## src/rtl/tbec_scrub_ctrl.sv

```systemverilog
// ---------------------------------------------------------------------------
// tbec_scrub_ctrl
//   Sequencer in front of one tbec_full ECC memory. A single host port and a
//   background scrubber share the memory. The scrubber walks every word,
//   writes corrected data back when a single error is reported, and keeps
//   saturating counts of corrected and uncorrectable events.
//
// Optional feature macro: TBEC_HOST_CORRECT_EN
//   Defined   : a host read that sees mem_err=01 also writes the corrected
//               word back (extra H_WB state, ack one cycle later, corr_cnt+1).
//   Undefined : host reads never write; corr_cnt counts scrub events only.
//
// Host handshake: i_host_req is raised with we/addr/wdata stable and held
//   until o_host_ack (a one-cycle pulse). The request is accepted in an IDLE
//   cycle; the host drops req in the cycle after ack, and a req still high
//   in that cycle is a new request.
//
// Ports:
//   i_clk, i_rst          clock, synchronous active-high reset
//   i_host_req/we/addr/wdata  host request (sampled at accept)
//   o_host_ack            one-cycle completion pulse
//   o_host_rdata/err      read data and error code, held until next ack
//   i_scrub_en            enables the background scrubber
//   o_mem_addr/wdata/we   to tbec_full (tbec_addr, data_in, mem_we)
//   i_mem_rdata/err       from tbec_full (data_out, out_error_code)
//   o_corr_cnt/uncorr_cnt saturating event counters
//   o_scrub_ptr           next address to scrub
//   o_pass_done           pulse in the cycle after scrub_ptr wraps to 0
//   o_state               current FSM state (debug)
// ---------------------------------------------------------------------------
module tbec_scrub_ctrl #(
  parameter int DEPTH          = 8,
  parameter int ADDR_W         = 3,
  parameter int SCRUB_INTERVAL = 16,
  parameter int CNT_W          = 16
) (
  input  logic              i_clk,
  input  logic              i_rst,
  input  logic              i_host_req,
  input  logic              i_host_we,
  input  logic [ADDR_W-1:0] i_host_addr,
  input  logic [15:0]       i_host_wdata,
  output logic              o_host_ack,
  output logic [15:0]       o_host_rdata,
  output logic [1:0]        o_host_err,
  input  logic              i_scrub_en,
  output logic [7:0]        o_mem_addr,
  output logic [15:0]       o_mem_wdata,
  output logic              o_mem_we,
  input  logic [15:0]       i_mem_rdata,
  input  logic [1:0]        i_mem_err,
  output logic [CNT_W-1:0]  o_corr_cnt,
  output logic [CNT_W-1:0]  o_uncorr_cnt,
  output logic [ADDR_W-1:0] o_scrub_ptr,
  output logic              o_pass_done,
  output logic [2:0]        o_state
);

  localparam int INT_W = (SCRUB_INTERVAL > 1) ? $clog2(SCRUB_INTERVAL) : 1;
  localparam logic [INT_W-1:0]  INT_MAX  = INT_W'(SCRUB_INTERVAL - 1);
  localparam logic [ADDR_W-1:0] PTR_LAST = ADDR_W'(DEPTH - 1);
  localparam logic [CNT_W-1:0]  CNT_MAX  = '1;

  typedef enum logic [2:0] {
    ST_IDLE   = 3'd0,
    ST_H_ACC  = 3'd1,
    ST_H_RESP = 3'd2,
    ST_S_RD   = 3'd3,
    ST_S_WB   = 3'd4,
    ST_H_WB   = 3'd5
  } state_t;

  state_t              r_state;
  state_t              w_next;
  logic                r_we;
  logic [ADDR_W-1:0]   r_addr;
  logic [15:0]         r_wdata;
  logic [15:0]         r_host_rdata;
  logic [1:0]          r_host_err;
  logic [15:0]         r_scrub_data;
  logic [INT_W-1:0]    r_int_cnt;
  logic [ADDR_W-1:0]   r_ptr;
  logic [CNT_W-1:0]    r_corr;
  logic [CNT_W-1:0]    r_uncorr;
  logic                r_pass_done;

  logic [7:0]          w_mem_addr;
  logic [15:0]         w_mem_wdata;
  logic                w_mem_we;
  logic                w_ack;
  logic                w_adv;

  // State register
  always_ff @(posedge i_clk) begin
    if (i_rst) r_state <= ST_IDLE;
    else       r_state <= w_next;
  end

  // Next-state logic; host wins over the scrubber in IDLE
  always_comb begin
    w_next = r_state;
    unique case (r_state)
      ST_IDLE: begin
        if (i_host_req)                              w_next = ST_H_ACC;
        else if (r_int_cnt == INT_MAX && i_scrub_en) w_next = ST_S_RD;
      end
`ifdef TBEC_HOST_CORRECT_EN
      ST_H_ACC:  w_next = (!r_we && i_mem_err == 2'b01) ? ST_H_WB : ST_H_RESP;
`else
      ST_H_ACC:  w_next = ST_H_RESP;
`endif
      ST_H_WB:   w_next = ST_H_RESP;
      ST_H_RESP: w_next = ST_IDLE;
      ST_S_RD:   w_next = (i_mem_err == 2'b01) ? ST_S_WB : ST_IDLE;
      ST_S_WB:   w_next = ST_IDLE;
      default:   w_next = ST_IDLE;
    endcase
  end

  // Output decode from state and holding registers only
  always_comb begin
    w_mem_addr  = 8'd0;
    w_mem_wdata = 16'd0;
    w_mem_we    = 1'b0;
    w_ack       = 1'b0;
    unique case (r_state)
      ST_H_ACC: begin
        w_mem_addr  = 8'(r_addr);
        w_mem_wdata = r_wdata;
        w_mem_we    = r_we;
      end
      ST_H_WB: begin
        w_mem_addr  = 8'(r_addr);
        w_mem_wdata = r_host_rdata;
        w_mem_we    = 1'b1;
      end
      ST_H_RESP: w_ack = 1'b1;
      ST_S_RD:   w_mem_addr = 8'(r_ptr);
      ST_S_WB: begin
        w_mem_addr  = 8'(r_ptr);
        w_mem_wdata = r_scrub_data;
        w_mem_we    = 1'b1;
      end
      default: ;
    endcase
  end

  // The pointer moves when a scrub step finishes (clean/uncorrectable read
  // or after the write-back).
  assign w_adv = (r_state == ST_S_RD && i_mem_err != 2'b01) || (r_state == ST_S_WB);

  // Datapath registers
  always_ff @(posedge i_clk) begin
    if (i_rst) begin
      r_we         <= 1'b0;
      r_addr       <= '0;
      r_wdata      <= '0;
      r_host_rdata <= '0;
      r_host_err   <= '0;
      r_scrub_data <= '0;
      r_int_cnt    <= '0;
      r_ptr        <= '0;
      r_corr       <= '0;
      r_uncorr     <= '0;
      r_pass_done  <= 1'b0;
    end else begin
      r_pass_done <= 1'b0;
      unique case (r_state)
        ST_IDLE: begin
          if (i_host_req) begin
            r_we    <= i_host_we;
            r_addr  <= i_host_addr;
            r_wdata <= i_host_wdata;
          end else if (r_int_cnt == INT_MAX) begin
            // Saturates while scrubbing is disabled so a step starts as
            // soon as it is re-enabled.
            if (i_scrub_en) r_int_cnt <= '0;
          end else begin
            r_int_cnt <= r_int_cnt + INT_W'(1);
          end
        end
        ST_H_ACC: begin
          if (!r_we) begin
            r_host_rdata <= i_mem_rdata;
            r_host_err   <= i_mem_err;
          end else begin
            r_host_err   <= 2'b00;
          end
        end
        ST_H_WB: begin
          if (r_corr != CNT_MAX) r_corr <= r_corr + CNT_W'(1);
        end
        ST_S_RD: begin
          r_scrub_data <= i_mem_rdata;
          if (i_mem_err == 2'b01) begin
            if (r_corr != CNT_MAX) r_corr <= r_corr + CNT_W'(1);
          end else if (i_mem_err[1]) begin
            if (r_uncorr != CNT_MAX) r_uncorr <= r_uncorr + CNT_W'(1);
          end
        end
        default: ;
      endcase
      if (w_adv) begin
        r_ptr       <= (r_ptr == PTR_LAST) ? '0 : r_ptr + ADDR_W'(1);
        r_pass_done <= (r_ptr == PTR_LAST);
      end
    end
  end

  // Reset aborts an in-flight access: no write strobe, no ack.
  assign o_mem_we     = w_mem_we & ~i_rst;
  assign o_host_ack   = w_ack & ~i_rst;
  assign o_mem_addr   = w_mem_addr;
  assign o_mem_wdata  = w_mem_wdata;
  assign o_host_rdata = r_host_rdata;
  assign o_host_err   = r_host_err;
  assign o_corr_cnt   = r_corr;
  assign o_uncorr_cnt = r_uncorr;
  assign o_scrub_ptr  = r_ptr;
  assign o_pass_done  = r_pass_done;
  assign o_state      = r_state;

endmodule

```

## config.mk

```make
export PLATFORM = asap7
export DESIGN_NAME = tbec_scrub_ctrl
export DESIGN_NICKNAME = d
export VERILOG_FILES = /design/src/rtl/tbec_scrub_ctrl.sv
export SDC_FILE = /design/constraint.sdc
export NUM_CORES = 1
export LEC_CHECK = 0
export BUFFER_PORTS_ARGS = -buffer_cell BUFx2_ASAP7_75t_R
export CAP_MARGIN = 20
export CELL_PAD_IN_SITES_DETAIL_PLACEMENT = 1
export CELL_PAD_IN_SITES_GLOBAL_PLACEMENT = 1
export CORE_MARGIN = 0.5
export CORE_UTILIZATION = 40
export CORNER = TC
export DETAILED_ROUTE_END_ITERATION = 7
export HOLD_SLACK_MARGIN = 2.0
export PLACE_DENSITY_LB_ADDON = 0.1
export SETUP_SLACK_MARGIN = 30.0
export SLEW_MARGIN = 25
export SYNTH_ARGS = -nofsm -noshare
export SYNTH_HDL_FRONTEND = slang
export SYNTH_SLANG_ARGS = --single-unit
```

## constraint.sdc

```tcl
# times in ps, capacitances in fF
create_clock -name i_clk -period 400 [get_ports i_clk]
set_clock_uncertainty 10 [all_clocks]
set_input_delay 80 -clock i_clk [delete_from_list [all_inputs] [get_ports i_clk]]
set_output_delay 80 -clock i_clk [all_outputs]
set_load 0.5 [all_outputs]
```

==> Yosys cells after proc, flatten, opt, wreduce, memory -nomap -nowiden <==
Cells that the tools add are included.
{ "word_totals": {"ff_bits": 97, "inputBits": 42, "out_inout_bits": 83, "wordCells": 66} }
{ "classes": {"add_sub_neg": 4, "eq_ne": 14, "mux": 15, "n_bitwise": 7, "reduce_logical": 14} }
{ "ops": {"columns": ["op", "count"], "rows": [
  ["16-bit case mux with 3 select lines", 1],
  ["16-bit by 1-bit adder with 16-bit output, second input constant", 2],
  ["16-bit two-way mux", 2],
  ["16-bit != test, second input constant", 2],
  ["16-bit case mux with 2 select lines", 1],
  ["3-bit two-way mux", 4],
  ["3-bit == test, second input constant", 3],
  ["3-bit case mux with 3 select lines", 1],
  ["4-bit two-way mux", 2],
  ["2-bit OR reduction", 4],
  ["3-bit by 2-bit == test with 1-bit output, second input constant", 2],
  ["3-bit case mux with 2 select lines", 1],
  ["2-bit AND reduction", 3],
  ["1-bit inverter", 5],
  ["4-bit by 1-bit adder with 4-bit output, second input constant", 1],
  ["4-bit == test, second input constant", 1],
  ["2-bit by 1-bit != test with 1-bit output, second input constant", 2],
  ["4-bit AND reduction", 1],
  ["3-bit by 1-bit adder with 3-bit output, second input constant", 1],
  ["3-bit by 1-bit == test with 1-bit output, second input constant", 1],
  ["3-bit logical NOT", 1],
  ["3-bit != test, second input constant", 1],
  ["3-bit AND reduction", 1],
  ["1-bit bitwise AND", 2],
  ["other kinds (8)", 9]
]} }

==> Longest topological paths before layout <==
Gate-level depths: netlist (run 1).
{ "logic_depth": {"ltp_word": 5, "mapped_depth": 7, "mapped_depth_nobuf": 5} }

==> Worst setup path after synthesis (run 1) <==
No wires, ideal clock.
{ "synth_path": {"path_type": "input to output", "startpoint": "input port i_rst", "endpoint": "output port o_host_ack", "arrival_ps": 221.7, "required_ps": 310.0, "path_slack_ps": 88.3, "cell_stages": 5, "path_buffers": 3, "cell_sequence": "BUFx2 -> INVx1 -> BUFx2 -> BUFx2 -> AND4x1"} }
{ "synth_between": {"elab_chain_len": 2} }
{ "synth_rtl": {"columns": ["element", "line_no", "rtl"], "rows": [
  ["start: declaration", "38", "input logic i_rst,"],
  ["1-bit inverter", "212", "assign o_host_ack = w_ack & ~i_rst;"],
  ["1-bit bitwise AND", "212", null],
  ["end: declaration", "43", "output logic o_host_ack,"]
]} }
No other way between the ends.

==> Worst setup path after layout (run 1) <==
{ "layout_path": {"startpoint": "register r_state[2] (netlist: o_state[2])", "endpoint": "output port o_mem_wdata[8]"} }
{ "layout_between": {"elab_chain_len": 2, "word_cells_on_any_way": 4, "classes_between": "3 x eq/ne; 1 x mux"} }
{ "layout_rtl": {"columns": ["element", "line_no", "rtl"], "rows": [
  ["start: declaration", "73", "state_t r_state;"],
  ["start signal: assignment", "96", "else r_state <= w_next;"],
  ["3-bit == test or 3-bit by 1-bit == test with 1-bit output (tied branches)", "126", "unique case (r_state)"],
  ["16-bit case mux with 3 select lines (*)", "126", null],
  ["end: declaration", "48", "output logic [15:0] o_mem_wdata,"]
]} }
Mark *: on every way between the ends. The rest lies on a longest branch, timed or not.

==> qor.csv, run 1 <==
stage,metric,value,unit
floorplan,initial_utilization,40.7,%
timing,finalCritPeriodShare,92.0,%
power,p_int,0.417,mW
hold_path,hp-class,in -> reg,
final_layout,diodes,0,
floorplan,fp.dieW,14.4,µm
final_layout,fin_nets,718,
grt,grt_max_degree,32,
power,clock_power_share,31.4,%
route,routed-via-count,5588,
route,antenna_left,0,
synthesis,synth_warnings,1,
timing,max_freq,2.72,GHz
timing,min_period,368,ps
timing,tightest_slew,130,ps
worst_setup_path,crit_type,reg -> out,
power,pwr-share-seq,55.2,%
flow_run,cap_violations,0,
clocking,cts_buffer_depth,2,
power,p_sw_share,24.7,%
route,drtPass1Iterations,6,
worst_setup_path,path_cells,"BUFx10, AND2x2, AO21x1, OAI22x1, AND2x2, BUFx2",
timing,setup_viol_count_final,0,
route,drt_iter0_markers,128,
power,p_comb_share,13.4,%
worst_setup_path,slowest_delay,64,ps
synthesis,synth_cells,567,
grt,grt_first_pass_wirelength,2.62,mm
clocking,cts_sinks,97,
timing,tns,0,ps
worst_setup_path,cp-end-kind,output port,
worst_setup_path,cp_top_family,flip-flops,
clocking,ctsHoldBuffers,0,
run_status,outcome,finished clean,
clocking,cts_max_level,3,
worst_setup_path,cp-startpoint,o_state[2],
final_layout,fillerInstances,1226,
place,portBuffers,119,
clocking,cts_tree,done,
worst_setup_path,cp_slowest_cell,DFFHQNx1,
grt,grt_overflow,0,
timing,rsz0062_at_grt,true,
worst_setup_path,crit_fanout,31,
worst_setup_path,cp.arrival,278,ps
route,drt_wl_total,1.66,mm
floorplan,row_count,49,
worst_setup_path,cp_common_cell,AND2x2,
worst_setup_path,start_kind,register,
place,gp_congestion,0.534,
final_layout,layout-drive-gt1-share,44.4,%
worst_setup_path,critPathBufInv,2,
worst_setup_path,timing.rr.start,o_uncorr_cnt[0],
route,via_per_inst,7.18,
timing,slew_viol_final,0,
final_layout,fin_util,47.7,%
timing,slew_headroom,59.3,%
synthesis,ys_seq_area_share,39.5,%
final_layout,final_area,83.9,µm²
synthesis,syn_area,71.5,µm²
timing,hold_viol_final,0,
final_layout,finalNonFillerCells,778,
place,post_dp_cell_area,81.4,µm²
route,routedWlPerCell,2.13,µm
route,drc,0,
timing,setup_ws,32.0,ps
grt,grt_pass1_vias,5331,
power,switchingPower,0.137,mW
power,peakVddDrop,1.69,mV
clocking,path_clk_slew,28,ps
floorplan,io_pins,125,
floorplan,die_h,14.4,µm
clocking,root_buffer,BUFx4,
grt,grt.total_usage,9.80,%
synthesis,synth.distinct_cells,34,
power,totalPowerFinal,0.555,mW
synthesis,avgSynthCellArea,0.126,µm²
power,power_leakage,80.5,nW
timing,whs,32.5,ps
worst_setup_path,cp.required,310,ps
synthesis,yosys_register_bits,97,
power,power_density,6610,nW/µm²
place,pre_cts_ws,60.9,ps
place,dp_hpwl,1.19,mm
clocking,cts_buffers,9,
final_layout,syn2layout_area_growth,17.2,%
place,dpl.cell_count,758,
hold_path,hold_start,i_host_wdata[12],
floorplan,core_area,176,µm²
clocking,clk_latency,65,ps
floorplan,die_area,207,µm²
-- worst reg2reg max path: cells and delay by family, from the launching register on --
| kind | cells | stage delay, ps |
|---|---|---|
| AND/OR/NAND/NOR | 3 | 192 |
| AO/OA/AOI/OAI | 2 | 62 |
| flip-flops | 1 | 74 |
-- cells in the mapped netlist --
| library cell | number | area share (%) |
|---|---|---|
| DFFHQNx1 | 97 | 40 |
| INVx1 | 81 | 5.0 |
| OA211x2 | 72 | 12 |
| NAND2x1 | 46 | 5.6 |
| BUFx2 | 43 | 4.4 |
| AO21x1 | 30 | 3.7 |
| AND3x1 | 24 | 2.9 |
| AND2x2 | 23 | 2.8 |
| OA21x2 | 19 | 2.7 |
| OR3x1 | 18 | 2.2 |
| OR4x1 | 18 | 2.6 |
| OR2x2 | 17 | 2.1 |
| NOR2x1 | 10 | 1.2 |
| OAI21x1 | 10 | 1.6 |
| OAI22x1 | 10 | 2.0 |
| NOR3x1 | 7 | 1.6 |
| AOI21x1 | 6 | 0.98 |
| XNOR2x2 | 6 | 1.3 |
| AOI211x1 | 5 | 1.2 |
| AND5x1 | 4 | 0.65 |
| OR5x1 | 4 | 0.65 |
| AND4x1 | 2 | 0.29 |
| AO221x1 | 2 | 0.41 |
| AO31x2 | 2 | 0.65 |
| NAND3x1 | 2 | 0.45 |
| AO211x2 | 1 | 0.33 |
| AO21x2 | 1 | 0.14 |
| AO32x1 | 1 | 0.16 |
| AOI221x1 | 1 | 0.29 |
| BUFx4f | 1 | 0.16 |
| BUFx6f | 1 | 0.20 |
| OR2x4 | 1 | 0.16 |
| OR4x2 | 1 | 0.16 |
| TIELOx1 | 1 | 0.061 |
-- worst paths after layout --
check                           to  slack, ps  cells after the start
setup reg to reg  o_uncorr_cnt[10]         61                      5
setup / recovery    o_mem_wdata[8]         32                      6
hold reg to reg   o_uncorr_cnt[15]         47                      1
hold / removal         r_wdata[12]         33                      2
-- what timing repair did --
action                                  in CTS  in global routing
endpoints found under the setup margin      18                  9
endpoints found under the hold margin        0                  0
setup buffers                                2                  3
resized for setup                            9                  0
pin swaps                                    0                  1
-- registers in the layout, indices dropped and copies added (netlist names) --
signal / count
o_state: 3
o_uncorr_cnt: 16
o_corr_cnt: 16
r_addr: 3
r_we: 1
o_host_rdata: 16
r_scrub_data: 16
o_scrub_ptr: 3
r_int_cnt: 4
r_wdata: 16
o_pass_done: 1
o_host_err: 2
-- layout make-up --
type	count	area, µm²	share of cell area [%]
Sequential cell	97	28.3	33.7
Tie cell	5	0.219	0.261
Tap cell	98	2.86	3.41
Clock inverter	1	0.0729	0.0869
Clock buffer	14	1.74	2.07
Multi-Input combinational cell	343	36.3	43.3
Timing Repair Buffer	139	10.8	12.8
Inverter	81	3.59	4.28
-- routing by layer --
metal | wire (µm) | track usage, % | up-vias
M1 | - | - | 2164
M2 | 683 | 22.2 | 3077
M3 | 820 | 20.0 | 270
M4 | 101 | 2.55 | 77
M5 | 55 | 2.89 | 0
M6 | 0 | 0 | 0
M7 | 0 | 0 | -
-- power groups by stage --
stage          Sequential (mW)  Clock, mW  Combinational, mW
3_5_place_dp             0.319          0             0.0734
2_1_floorplan            0.317          0             0.0543
6_report                 0.306      0.174             0.0741
3_3_place_gp             0.319          0             0.0728
5_1_grt                  0.307      0.186             0.0778
4_1_cts                  0.306      0.178             0.0744
-- layout by cell type (no fill, tap or decap), types with 2 or more instances in the layout --
cell / instances
BUFx3: 15
NAND2x1: 45
OAI21x1: 10
BUFx2: 121
TIELOx1: 5
BUFx4f: 2
INVx1: 78
OA21x2: 19
DFFHQNx1: 96
AND4x1: 2
INVx2: 3
AOI21x1: 6
NOR2x1: 10
AND3x1: 24
AOI211x1: 5
AO221x1: 2
AO21x1: 30
OR3x1: 18
XNOR2x2: 6
OR4x1: 18
NAND3x1: 2
BUFx4: 9
OA211x2: 72
AND2x2: 23
OAI22x1: 10
BUFx6f: 4
NOR3x1: 7
AO31x2: 2
OR5x1: 4
AND5x1: 4
OR2x2: 17
-- kinds of logic after synthesis --
| family | share of synthesized area (%) |
|---|---|
| flip-flops | 39.5 |
| AO/OA/AOI/OAI | 26.0 |
| buffers and inverters | 9.70 |
| AND/OR/NAND/NOR | 23.4 |
| other | 0.0611 |
| XOR/XNOR | 1.35 |
Power figures use the tool's default switching activity.
==> run 2: changes to the inputs <==
--- a/config.mk
+++ b/config.mk
@@ -14,2 +14,3 @@
 export CORNER = TC
+export CTS_BUF_LIST = BUFx2_ASAP7_75t_R
 export DETAILED_ROUTE_END_ITERATION = 7
==> constraint.sdc (replaced) <==
# times in ps, capacitances in fF
create_clock -name i_clk -period 400 [get_ports i_clk]
set_clock_uncertainty 10 [all_clocks]
set_input_delay 20 -clock i_clk [delete_from_list [all_inputs] [get_ports i_clk]]
set_output_delay 20 -clock i_clk [all_outputs]
set_load 0.5 [all_outputs]
==> run 2 against run 1 <==
Compared with the run above:
- combinational power rose by 32%
- setup slack improved by 16 ps
- non-clock buffer count rose by 132
- clock-buffer cell count fell by 3
- hold slack got worse by 22 ps
- design area rose by 10%
- utilization rose by 4.9 points
- routed wire length rose by 9.3%
==> qor.csv, run 2 (synthesized netlist as in run 1, its figures left out) <==
stage,metric,value,unit,change
run_status,outcome,finished clean,,unchanged
final_layout,fillerInstances,1332,,was 1226
timing,finalCritPeriodShare,88.0,%,was 92.0%
clocking,cts_buffer_depth,2,,unchanged
power,clock_power_share,23.8,%,was 31.4%
route,antenna_left,0,,unchanged
worst_setup_path,cp.required,370,ps,was 310 ps
hold_path,hold_end,o_corr_cnt[11],,was r_wdata[12]
grt,grtUsagem3,23.3,%,was 20.0%
worst_setup_path,crit_fanout,17,,was 31
timing,whs,10.2,ps,was 32.5 ps
place,portBuffers,119,,unchanged
timing,tns,0,ps,unchanged
clocking,cts_tree,done,,unchanged
route,drt_wl_total,1.82,mm,was 1.66 mm
final_layout,diodes,0,,unchanged
timing,slew_viol_final,0,,unchanged
place,dp_hpwl,1.21,mm,was 1.19 mm
power,p_comb_share,18.4,%,was 13.4%
worst_setup_path,cp_slowest_cell,DFFHQNx1,,unchanged
route,drc,0,,unchanged
clocking,clk_latency,70,ps,was 65 ps
clocking,cts_buffers,9,,unchanged
final_layout,syn2layout_area_growth,29.4,%,was 17.2%
worst_setup_path,path_cells,"INVx1, BUFx3, NAND2x2, OAI22x1, AND2x2, BUFx2",,"was BUFx10, AND2x2, AO21x1, OAI22x1, AND2x2, BUFx2"
power,power_density,5740,nW/µm²,was 6610 nW/µm²
flow_run,cap_violations,0,,unchanged
worst_setup_path,worstReg2RegEnd,o_uncorr_cnt[9],,was o_uncorr_cnt[10]
power,peakVddDrop,1.71,mV,was 1.69 mV
worst_setup_path,slowest_delay,65,ps,was 64 ps
floorplan,initial_utilization,40.7,%,unchanged
power,pwr-share-seq,57.8,%,was 55.2%
worst_setup_path,timing.rr.start,o_uncorr_cnt[0],,unchanged
grt,grt.total_usage,10.8,%,was 9.80%
worst_setup_path,cp-end-kind,output port,,unchanged
worst_setup_path,crit_type,reg -> out,,unchanged
timing,setup_viol_count_final,0,,unchanged
route,via_per_inst,6.68,,was 7.18
final_layout,final_cell_mix,"267 x BUFx2, 95 x DFFHQNx1, 79 x INVx1, 72 x OA211x2, 45 x NAND2x1",,"was 121 x BUFx2, 96 x DFFHQNx1, 78 x INVx1, 72 x OA211x2, 45 x NAND2x1"
timing,tightest_slew,126,ps,was 130 ps
final_layout,layout-drive-gt1-share,53.5,%,was 44.4%
grt,grt_pass1_vias,6092,,was 5331
power,p_sw_share,27.4,%,was 24.7%
timing,rsz0062_at_grt,false,,was true
floorplan,row_count,49,,unchanged
power,switchingPower,0.145,mW,was 0.137 mW
hold_path,min_path_cells,5,,was 2
final_layout,fin_nets,850,,was 718
floorplan,fp.dieW,14.4,µm,unchanged
clocking,path_clk_slew,45,ps,was 28 ps
grt,grt_first_pass_wirelength,2.89,mm,was 2.62 mm
timing,min_period,352,ps,was 368 ps
grt,grt_most_used_layer,M3,,was M2
worst_setup_path,r2r_slack,58,ps,was 61 ps
floorplan,die_h,14.4,µm,unchanged
hold_path,hold_start,i_rst,,was i_host_wdata[12]
final_layout,final_common_cell,BUFx2,,unchanged
timing,max_freq,2.84,GHz,was 2.72 GHz
clocking,cts_sinks,97,,unchanged
power,p_int,0.385,mW,was 0.417 mW
floorplan,io_pins,125,,unchanged
worst_setup_path,r2r_cells,5,,unchanged
hold_path,hp-class,in -> reg,,unchanged
floorplan,core_area,176,µm²,unchanged
grt,grtUsagem2,23.3,%,was 22.2%
route,routedWlPerCell,1.99,µm,was 2.13 µm
grt,grt_overflow,0,,unchanged
power,power_leakage,88.3,nW,was 80.5 nW
timing,setup_ws,48.1,ps,was 32.0 ps
grt,use_m4,2.33,%,was 2.55%
power,totalPowerFinal,0.531,mW,was 0.555 mW
worst_setup_path,start_kind,register,,unchanged
route,routed-via-count,6082,,was 5588
worst_setup_path,cp.arrival,322,ps,was 278 ps
clocking,post-cts-setup-buffers,0,,was 2
place,pre_cts_ws,61.3,ps,was 60.9 ps
clocking,root_buffer,BUFx2,,was BUFx4
clocking,cts_max_level,3,,unchanged
floorplan,die_area,207,µm²,unchanged
route,drt_iter0_markers,52,,was 128
route,drtPass1Iterations,4,,was 6
grt,grt_max_degree,39,,was 32
timing,slew_headroom,60.6,%,was 59.3%
timing,hold_viol_final,0,,unchanged
place,gp_congestion,0.527,,was 0.534
==> run 2: cell types whose count changed in the layout (fill, tap and decap cells not counted) <==
cell      delta
BUFx10       -1
BUFx2      +146
BUFx24       -1
BUFx3        -3
BUFx4        -9
BUFx4f       -2
BUFx6f       -1
DFFHQNx1     -1
DFFHQNx2     +1
INVx1        +1
INVx2        +3
==> run 2: worst max path at each step <==
stage / from / to / slack (ps) / cells past startpoint
final: o_state[2] / o_mem_wdata[14] / 48 / 6
after global routing: o_state[1] / o_mem_addr[1] / 34 / 5
after CTS: o_state[0] / o_mem_addr[0] / 39 / 5
after detailed placement: o_uncorr_cnt[0] / o_uncorr_cnt[9] / 61 / 5
after global placement: o_uncorr_cnt[0] / o_uncorr_cnt[9] / 68 / 5
after floorplan: o_uncorr_cnt[0] / o_uncorr_cnt[9] / 90 / 6
==> run 2: critical path, delay by kind of cell, from the launching register on <==
kind / cells / cell delay, ps
buffers and inverters: 3 / 103
DFF: 1 / 65
and+or+nand+nor: 2 / 57
AOI/OAI and AO/OA: 1 / 21
==> run 2: layer usage <==
layer  wire, µm  vias to the layer above
M2          709                     3283
M5           53                        0
M4          113                       78
M3          939                      292
M6            0                        0
M1            -                     2429
M7            0                        -
==> run 2: repair_timing <==
| action | 4_1_cts | 5_1_grt |
|---|---|---|
| hold buffers | 129 | 8 |
| resized for setup | 3 | 1 |
| hold endpoints to repair | 74 | 8 |
| endpoints found under the setup margin | 9 | 2 |
==> run 2: through the flow <==
stage	area (µm²)	std cells	utilization (%)
2_1_floorplan	71.7	571	-
3_5_place_dp	81.3	758	46.3
3_3_place_gp	81.3	758	46.3
5_1_grt	92.5	911	52.7
4_1_cts	91.9	903	52.3
6_report	92.5	911	52.7
==> run 2: final cells by class <==
class                      count  area [µm²]  share of cell area, %
inverter                      81        3.57                   3.86
tie                            5       0.219                  0.236
clock inverter                 5       0.306                  0.331
multi-input combinational    343        36.3                   39.2
sequential                    97        28.3                   30.6
tap                           98        2.86                   3.09
clock buffer                  11       0.802                  0.867
timing repair buffer         271        20.1                   21.8
==> run 2: power groups by stage <==
| stage | clock, mW | combinational (mW) | sequential, mW |
|---|---|---|---|
| final | 0.127 | 0.0976 | 0.307 |
| after detailed placement | 0 | 0.0727 | 0.320 |
| after CTS | 0.129 | 0.0958 | 0.307 |
| after global placement | 0 | 0.0720 | 0.320 |
| after floorplan | 0 | 0.0543 | 0.317 |
| after global routing | 0.137 | 0.103 | 0.307 |
==> run 3: changes to the inputs <==
- RECOVER_POWER: not set -> 50
- SETUP_SLACK_MARGIN: 30.0 -> 50.0
==> run 3 against run 2 <==
Compared with the run above:
- clock-buffer cell count stayed put
- utilization up 0.26 points
- maximum frequency decreased by 2.3%
- hold slack worse by 0.89 ps
==> qor.csv, run 3 (synthesized netlist as in run 1, its figures left out) <==
stage,metric,value,unit,change
clocking,clk_latency,71,ps,was 70 ps
floorplan,io_pins,125,,unchanged
route,via_per_inst,6.73,,was 6.68
route,route.m3.wl,950,µm,was 939 µm
worst_setup_path,cp-end-kind,output port,,unchanged
route,wl_m2,714,µm,was 709 µm
run_status,outcome,finished clean,,unchanged
worst_setup_path,timing.rr.start,o_state[0],,was o_uncorr_cnt[0]
flow_run,cap_violations,0,,unchanged
power,power_density,5720,nW/µm²,was 5740 nW/µm²
grt,grt.total_usage,10.8,%,about the same
route,wl_m4,111,µm,was 113 µm
power,pwr-share-seq,57.5,%,was 57.8%
final_layout,fin_nets,856,,was 850
timing,finalCritPeriodShare,90.0,%,was 88.0%
final_layout,syn2layout_area_growth,30.0,%,was 29.4%
clocking,path_clk_slew,46,ps,was 45 ps
route,antenna_left,0,,unchanged
route,drt_iter0_markers,71,,was 52
worst_setup_path,crit_fanout,30,,was 17
power,clock_power_share,23.9,%,was 23.8%
worst_setup_path,crit_type,reg -> out,,unchanged
worst_setup_path,cp.arrival,330,ps,was 322 ps
clocking,cts_buffer_depth,2,,unchanged
grt,grt_overflow,0,,unchanged
final_layout,final_cell_mix,"275 x BUFx2, 96 x DFFHQNx1, 79 x INVx1, 72 x OA211x2, 45 x NAND2x1",,"was 267 x BUFx2, 95 x DFFHQNx1, 79 x INVx1, 72 x OA211x2, 45 x NAND2x1"
floorplan,fp.dieW,14.4,µm,unchanged
timing,tightest_slew,129,ps,was 126 ps
worst_setup_path,worstReg2RegEnd,o_state[2],,was o_uncorr_cnt[9]
floorplan,initial_utilization,40.7,%,unchanged
final_layout,diodes,0,,unchanged
hold_path,hold_end,o_host_err[0],,was o_corr_cnt[11]
worst_setup_path,cp.required,370,ps,about the same
final_layout,layout-drive-gt1-share,53.7,%,was 53.5%
worst_setup_path,r2r_cells,7,,was 5
hold_path,hold_start,i_mem_err[0],,was i_rst
grt,grt_first_pass_wirelength,2.90,mm,was 2.89 mm
timing,min_period,360,ps,was 352 ps
route,routed-via-count,6173,,was 6082
route,drtPass1Iterations,3,,was 4
route,drc,0,,unchanged
place,portBuffers,119,,unchanged
hold_path,min_path_cells,5,,unchanged
timing,hold_viol_final,0,,unchanged
power,totalPowerFinal,0.532,mW,was 0.531 mW
hold_path,hp-class,in -> reg,,unchanged
clocking,cts_sinks,97,,unchanged
timing,setup_viol_count_final,0,,unchanged
clocking,cts_max_level,3,,unchanged
floorplan,core_area,176,µm²,unchanged
power,p_int,0.386,mW,was 0.385 mW
floorplan,die_h,14.4,µm,unchanged
power,power_leakage,88.9,nW,was 88.3 nW
route,drt_wl_total,1.83,mm,was 1.82 mm
power,p_comb_share,18.6,%,was 18.4%
place,gp_congestion,0.527,,unchanged
timing,slew_headroom,59.8,%,was 60.6%
timing,max_freq,2.78,GHz,was 2.84 GHz
final_layout,final_common_cell,BUFx2,,unchanged
route,routedWlPerCell,2.00,µm,was 1.99 µm
timing,slew_viol_final,0,,unchanged
clocking,root_buffer,BUFx2,,unchanged
floorplan,row_count,49,,unchanged
worst_setup_path,r2r_slack,58,ps,about the same
power,peakVddDrop,1.71,mV,about the same
grt,grt_max_degree,39,,unchanged
clocking,cts_buffers,9,,unchanged
power,p_sw_share,27.4,%,about the same
timing,rsz0062_at_grt,false,,unchanged
timing,tns,0,ps,unchanged
worst_setup_path,start_kind,register,,unchanged
place,dp_hpwl,1.21,mm,unchanged
clocking,cts_tree,done,,unchanged
floorplan,die_area,207,µm²,unchanged
grt,grt_pass1_vias,6130,,was 6092
power,switchingPower,0.146,mW,was 0.145 mW
==> run 3: worst max path at each step <==
| stage | from | endpoint | cells past startpoint |
|---|---|---|---|
| 6_report | o_state[2] | o_mem_wdata[9] | 6 |
| 5_1_grt | o_state[2] | o_mem_addr[1] | 5 |
| 4_1_cts | o_state[2] | o_mem_wdata[13] | 6 |
| 3_5_place_dp | o_uncorr_cnt[0] | o_uncorr_cnt[9] | 5 |
| 3_3_place_gp | o_uncorr_cnt[0] | o_uncorr_cnt[9] | 5 |
| 2_1_floorplan | o_uncorr_cnt[0] | o_uncorr_cnt[9] | 6 |
==> run 3: area by class of cell <==
class                   count  area (µm²)
clock inverters             5       0.306
flip-flops and latches     97        28.3
clock buffers              11       0.802
well taps                  98        2.86
multi-input cells         343        36.3
tie cells                   5       0.219
inverters                  81        3.57
fillers                  1341        82.8
repair buffers            277        20.6
==> run 3: what timing repair did <==
action | in CTS | in global routing
pin swaps | 0 | 1
setup buffers | 4 | 2
hold buffers | 129 | 8
resized for setup | 5 | 6
endpoints found under the hold margin | 74 | 8
setup endpoints to repair | 19 | 9
==> run 3: layer usage <==
metal,vias up,global-route usage [%],part of all wire (%)
M7,-,0,0
M6,0,0,0
M5,0,3.11,3.0
M4,81,2.33,6.1
M3,318,23.5,52
M2,3333,23.3,39
M1,2441,-,-
==> run 3: through the flow <==
| step | hold WS [ps] | utilization [%] | setup slack (ps) | cell area, µm² | instances |
|---|---|---|---|---|---|
| 2_1_floorplan | 25.4 | - | 90.5 | 71.7 | 571 |
| 3_3_place_gp | 45.8 | 46.3 | 67.7 | 81.3 | 758 |
| 3_5_place_dp | 46.0 | 46.3 | 61.3 | 81.3 | 758 |
| 4_1_cts | 2.38 | 52.5 | 53.6 | 92.3 | 907 |
| 5_1_grt | 2.86 | 52.9 | 25.6 | 93.0 | 917 |
| 6_report | 9.28 | 52.9 | 39.9 | 93.0 | 917 |
==> run 3: worst max-delay path, stage by stage, from the launching register on <==
cell and delay [ps]:
DFFHQNx1 65, BUFx2 65, AND2x2 44, AO21x1 24
OAI22x1 14, AND2x2 24, BUFx2 17
==> run 3: power groups by stage <==
stage                     registers (mW)  logic [mW]  clock network (mW)
final                              0.306      0.0992               0.127
after global routing               0.307       0.104               0.137
after global placement             0.320      0.0720                   0
after CTS                          0.306      0.0970               0.129
after floorplan                    0.317      0.0543                   0
after detailed placement           0.320      0.0727                   0
